==> src/rtl/dsp_mode_sequencer.sv <==
// dsp_mode_sequencer
// Decides which DSP engine (FIR or TEA) owns the shared Avalon-ST path.
// Mode changes are deferred to packet boundaries. New packets are held off
// at the sink, the active engine is drained of in-flight packets, and only
// then is the new selection loaded. The number of packets in flight is
// capped at MAX_OUTSTANDING.

module dsp_mode_sequencer #(
    parameter int MAX_OUTSTANDING = 4,
    parameter int CNT_W           = 3
) (
    input  logic             clk,
    input  logic             rst_n,
    input  logic             fir_enable_req,
    input  logic             tea_enable_req,
    input  logic             sink_valid,
    input  logic             sink_sop,
    input  logic             sink_eop,
    input  logic             engine_sink_ready,
    output logic             sink_ready_gated,
    input  logic             source_valid,
    input  logic             source_ready,
    input  logic             source_eop,
    output logic             sel_fir,
    output logic             sel_tea,
    output logic             busy,
    output logic             switch_done,
    output logic [CNT_W-1:0] outstanding,
    output logic             err_underflow
);

    typedef enum logic [1:0] {
        ST_IDLE,
        ST_ACTIVE,
        ST_DRAIN,
        ST_SWITCH
    } state_t;

    typedef enum logic [1:0] {
        MODE_NONE,
        MODE_FIR,
        MODE_TEA
    } mode_t;

    localparam logic [CNT_W-1:0] MAX_CNT = CNT_W'(MAX_OUTSTANDING);

    state_t           state;
    state_t           state_next;
    mode_t            req_mode;
    mode_t            cur_mode;
    logic             change_pending;
    logic             sink_acc;
    logic             src_eop_acc;
    logic             in_pkt;
    logic             cnt_inc;
    logic             cnt_dec;
    logic [CNT_W-1:0] cnt_next;
    logic             underflow;

    // Decode the CSR request (FIR has priority) and the current selection.
    // NOTE: every signal driven from always_comb gets a default assignment
    // first so that no path leaves it unassigned and infers a latch.
    always_comb begin
        req_mode = MODE_NONE;
        if (fir_enable_req) begin
            req_mode = MODE_FIR;
        end else if (tea_enable_req) begin
            req_mode = MODE_TEA;
        end

        cur_mode = MODE_NONE;
        if (sel_fir) begin
            cur_mode = MODE_FIR;
        end else if (sel_tea) begin
            cur_mode = MODE_TEA;
        end
    end

    assign change_pending = (req_mode != cur_mode);
    assign sink_acc       = sink_valid & sink_ready_gated;
    assign src_eop_acc    = source_valid & source_ready & source_eop;
    assign cnt_inc        = sink_acc & sink_sop;
    assign cnt_dec        = src_eop_acc;

    // Next outstanding count; a decrement at zero clamps and flags underflow.
    always_comb begin
        cnt_next  = outstanding;
        underflow = 1'b0;
        if (cnt_inc && !cnt_dec) begin
            cnt_next = outstanding + CNT_W'(1);
        end else if (cnt_dec && !cnt_inc) begin
            if (outstanding == '0) begin
                underflow = 1'b1;
            end else begin
                cnt_next = outstanding - CNT_W'(1);
            end
        end
    end

    // State register.
    // NOTE: clocked state uses non-blocking assignments so every register
    // samples pre-edge values regardless of process ordering.
    always_ff @(posedge clk or negedge rst_n) begin
        if (!rst_n) begin
            state <= ST_IDLE;
        end else begin
            state <= state_next;
        end
    end

    // Next-state logic: switch only at packet boundaries after a full drain.
    always_comb begin
        state_next = state;
        case (state)
            ST_IDLE: begin
                if (req_mode != MODE_NONE) state_next = ST_SWITCH;
            end
            ST_ACTIVE: begin
                if (change_pending && !in_pkt) state_next = ST_DRAIN;
            end
            ST_DRAIN: begin
                // Uses the post-update count so the last source eop is enough.
                if (cnt_next == '0) state_next = ST_SWITCH;
            end
            ST_SWITCH: begin
                state_next = (req_mode == MODE_NONE) ? ST_IDLE : ST_ACTIVE;
            end
            default: state_next = ST_IDLE;
        endcase
    end

    // State-derived outputs: busy flag and the upstream ready gate.
    always_comb begin
        busy             = (state == ST_DRAIN) || (state == ST_SWITCH);
        sink_ready_gated = engine_sink_ready && (state == ST_ACTIVE) &&
                           (in_pkt || (!change_pending && (outstanding < MAX_CNT)));
    end

    // Selection register, loaded only in SWITCH, plus the done pulse.
    always_ff @(posedge clk or negedge rst_n) begin
        if (!rst_n) begin
            sel_fir     <= 1'b0;
            sel_tea     <= 1'b0;
            switch_done <= 1'b0;
        end else begin
            switch_done <= (state == ST_SWITCH);
            if (state == ST_SWITCH) begin
                sel_fir <= (req_mode == MODE_FIR);
                sel_tea <= (req_mode == MODE_TEA);
            end
        end
    end

    // Packet tracking: mid-packet flag, outstanding count, sticky underflow.
    always_ff @(posedge clk or negedge rst_n) begin
        if (!rst_n) begin
            in_pkt        <= 1'b0;
            outstanding   <= '0;
            err_underflow <= 1'b0;
        end else begin
            if (sink_acc && sink_eop) begin
                in_pkt <= 1'b0;
            end else if (sink_acc && sink_sop) begin
                in_pkt <= 1'b1;
            end
            outstanding <= cnt_next;
            if (underflow) err_underflow <= 1'b1;
        end
    end

endmodule

==> config.mk <==
export PLATFORM = asap7
export DESIGN_NAME = dsp_mode_sequencer
export DESIGN_NICKNAME = d
export VERILOG_FILES = /design/src/rtl/dsp_mode_sequencer.sv
export SDC_FILE = /design/constraint.sdc
export NUM_CORES = 1
export LEC_CHECK = 0
export BUFFER_PORTS_ARGS = -buffer_cell BUFx2_ASAP7_75t_R
export CAP_MARGIN = 20
export CORE_MARGIN = 1
export CORE_UTILIZATION = 52
export CORNER = TC
export CTS_BUF_LIST = BUFx16f_ASAP7_75t_R
export DETAILED_ROUTE_END_ITERATION = 8
export PLACE_DENSITY = 0.85
export SLEW_MARGIN = 15
export SYNTH_ARGS = -nofsm -noshare
export SYNTH_HDL_FRONTEND = slang
export SYNTH_SLANG_ARGS = --single-unit
==> constraint.sdc <==
# times in ps, capacitances in fF
create_clock -name clk -period 345 [get_ports clk]
set_clock_uncertainty 5 [all_clocks]
set_input_delay 34.5 -clock clk [delete_from_list [all_inputs] [get_ports clk]]
set_output_delay 34.5 -clock clk [all_outputs]
set_load 0.5 [all_outputs]
==> flow_summary.yaml <==
sta:
  fmax_mhz: 3550
  final.min_clock_period_ps: 281
  setup_viol: 0
  tightest_slew_ps: 65.8
  report.final.slew_viol_count: 0
  finalCritPeriodShare: 0.816
  grt_setup_unrepaired: "no"
  max_slew_margin: 0.794
  final_hold_viol_count: 0
  tns_ps: 0
critical_path:
  arrival_ps: 242
  startpoint_type: "flop"
  crit-reg2reg-launch: "state[0]"
  critPathLaunch: "sel_tea"
  critPathRequiredTime_ps: 306
  critPathMaxFanout: 5
  worst_setup_path_end_kind: "output pin"
  path_class: "reg -> out"
finish:
  diodes: 0
  final_nets: 117
  area_delta_synth_final_pct: 37.4
  drive_above_1_share: 0.457
  instances_no_fill: 135
  design_area_um2: 13.8
placed_design:
  place_area_um2: 12.7
  dpl.hpwl_um: 158
  place_congestion: 0.476
  dpl.cell_count: 130
  io_buffers: 19
die:
  start_util: 0.573
  dieArea_um2: 40.9
  fp.dieH_um: 6.39
  io_pins: 20
  std_cell_rows: 15
  core_um2: 17.5
  die_w_um: 6.39
pwr:
  leakagePower_nw: 10.6
  power.density_mw_per_mm2: 17600
  ir_drop_uv: 6930
logic_synthesis:
  yosysTopAreaCellShare: 0.378
  synth_seq_area_share: 0.378
  ys_types: 25
  synth_comb_area_leader: "simple AND/OR/NAND/NOR gates"
  ys_async_sr_fraction: 1.00
  ys_warn_count: 1
  synth-xor-area-share: 0.0174
  synth_top_area_cell: "DFFASRHQNx1"
  syn_area_per_cell_um2: 0.139
  syn_area_um2: 10.0
  synth-simple-area-share: 0.298
  synthCells: 72
  yosysMostFrequentCell: "DFFASRHQNx1"
  yosys-top-cells-count: "DFFASRHQNx1 (10), INVx1 (9), AND3x1 (7), AO21x1 (7), AND2x2 (5)"
  synth_compound_area_frac: 0.244
  synthTopCellsByArea: "DFFASRHQNx1 (38%), AND3x1 (6.1%), AO21x1 (6.1%), AND2x2 (4.4%), NAND2x2 (4.4%)"
  yosys_most_used_dff: "DFFASRHQNx1"
  ys_ff_latch: 10
  synthAdderAreaFrac: 0
global_route:
  grt_pass1_wl_um: 318
  grt_usage: 0.0612
  grt.overflow.total: 0
  grt_pass1_vias: 773
  grt_max_degree: 11
routing:
  drc: 0
  drt_iter0_markers: 5
  routed_via_density: 5.54
  wl_um: 188
  dr.pass1.iters: 3
  drt-wirelength-per-cell_um: 1.39
  postRouteAntennaNets: 0
  vias: 748
clock_network:
  cts_tree: "built"
  cts_root_buf: "BUFx16f"
  numCtsBuffers: 3
  htree_levels: 1
  clk_pin_slew_ps: 8
  cts_setup_buffers: 0
  clk_path_buf_depth: 2
  clock-sinks: 10
  clock_latency_ps: 35
min_path:
  holdCritPathClass: "in -> async"
run_status:
  status: "finished clean"
flow_run:
  maxCapViolCount: 0
per-layer routing:
metal | share of wire | track usage | wire (um) | vias up
M7 | 0 | 0 | 0 | -
M6 | 0 | 0 | 0 | 0
M5 | 0.053 | 0.0355 | 10 | 0
M4 | 0.085 | 0.0153 | 16 | 13
M3 | 0.51 | 0.125 | 95 | 47
M2 | 0.35 | 0.124 | 66 | 390
M1 | - | - | - | 298
area by class of cell:
| class | instances | area (um2) |
|---|---|---|
| Clock buffer | 3 | 0.962 |
| Clock inverter | 1 | 0.0583 |
| Fill cell | 79 | 3.72 |
| Inverter | 12 | 0.583 |
| Multi-Input combinational cell | 49 | 5.61 |
| Sequential cell | 10 | 3.79 |
| Tap cell | 30 | 0.875 |
| Tie cell | 10 | 0.437 |
| Timing Repair Buffer | 20 | 1.46 |
layout by cell type, fill, tap and decap left out, types with 3 or more instances in the layout:
cell         count
OR3x1            3
NAND2x1          4
INVx1            9
BUFx16f          3
DFFASRHQNx1     10
AND3x1           7
OA21x2           3
BUFx2           20
AND2x2           5
INVx2            3
NAND2x2          3
TIEHIx1         10
AO21x1           7
where the power goes:
part	leakage (nW)	switching [mW]	internal (mW)
clock	1.59	0.0178	0.0607
sequential	1.72	0.0191	0.0531
combinational	7.25	0.0445	0.0478
kinds of logic (layout without fill, tap and decap cells):
group           after synthesis  count (layout)
compound gates               20              20
flops                        10              10
other cells                   1              10
xor+xnor                      1               1
simple gates                 28              28
buf+inv                      12              36
path summary, 6_finish.rpt:
| check | slack, ps | to | cells after the start |
|---|---|---|---|
| hold / removal | 12 | state[1] | 2 |
| min in group clk | 30 | in_pkt | 3 |
| max in group asynchronous | 312 | outstanding[0] | 2 |
| setup / recovery | 64 | sink_ready_gated | 5 |
| setup reg to reg | 67 | outstanding[2] | 6 |
| hold reg to reg | 62 | err_underflow | 2 |
per-stage QoR:
step	utilization	setup slack [ps]	total power, mW	hold slack (ps)
after global placement	0.725	74.5	0.163	32.3
after CTS	0.788	64.3	0.244	12.4
after global routing	0.788	58.7	0.251	13.9
final	0.788	63.6	0.243	11.5
after detailed placement	0.725	68.7	0.165	32.4
after floorplan	-	77.7	0.140	8.34
repair_timing:
item                                    in CTS  in global routing
resized for setup                            0                  0
endpoints found under the hold margin       10                  0
endpoints found under the setup margin       0                  0
hold buffers                                 1                  0
worst max-delay path, cell delays in order (launching register included):
cell         delay [ps]
DFFASRHQNx1          65
XNOR2x1              28
OR3x1                42
NAND2x2              28
AND2x2               25
BUFx2                18
state kept, by name (all words and copies together), names as in the netlist:
register       flops
switch_done        1
in_pkt             1
sel_tea            1
err_underflow      1
sel_fir            1
state              2
outstanding        3
Power figures use the tool's default switching activity.
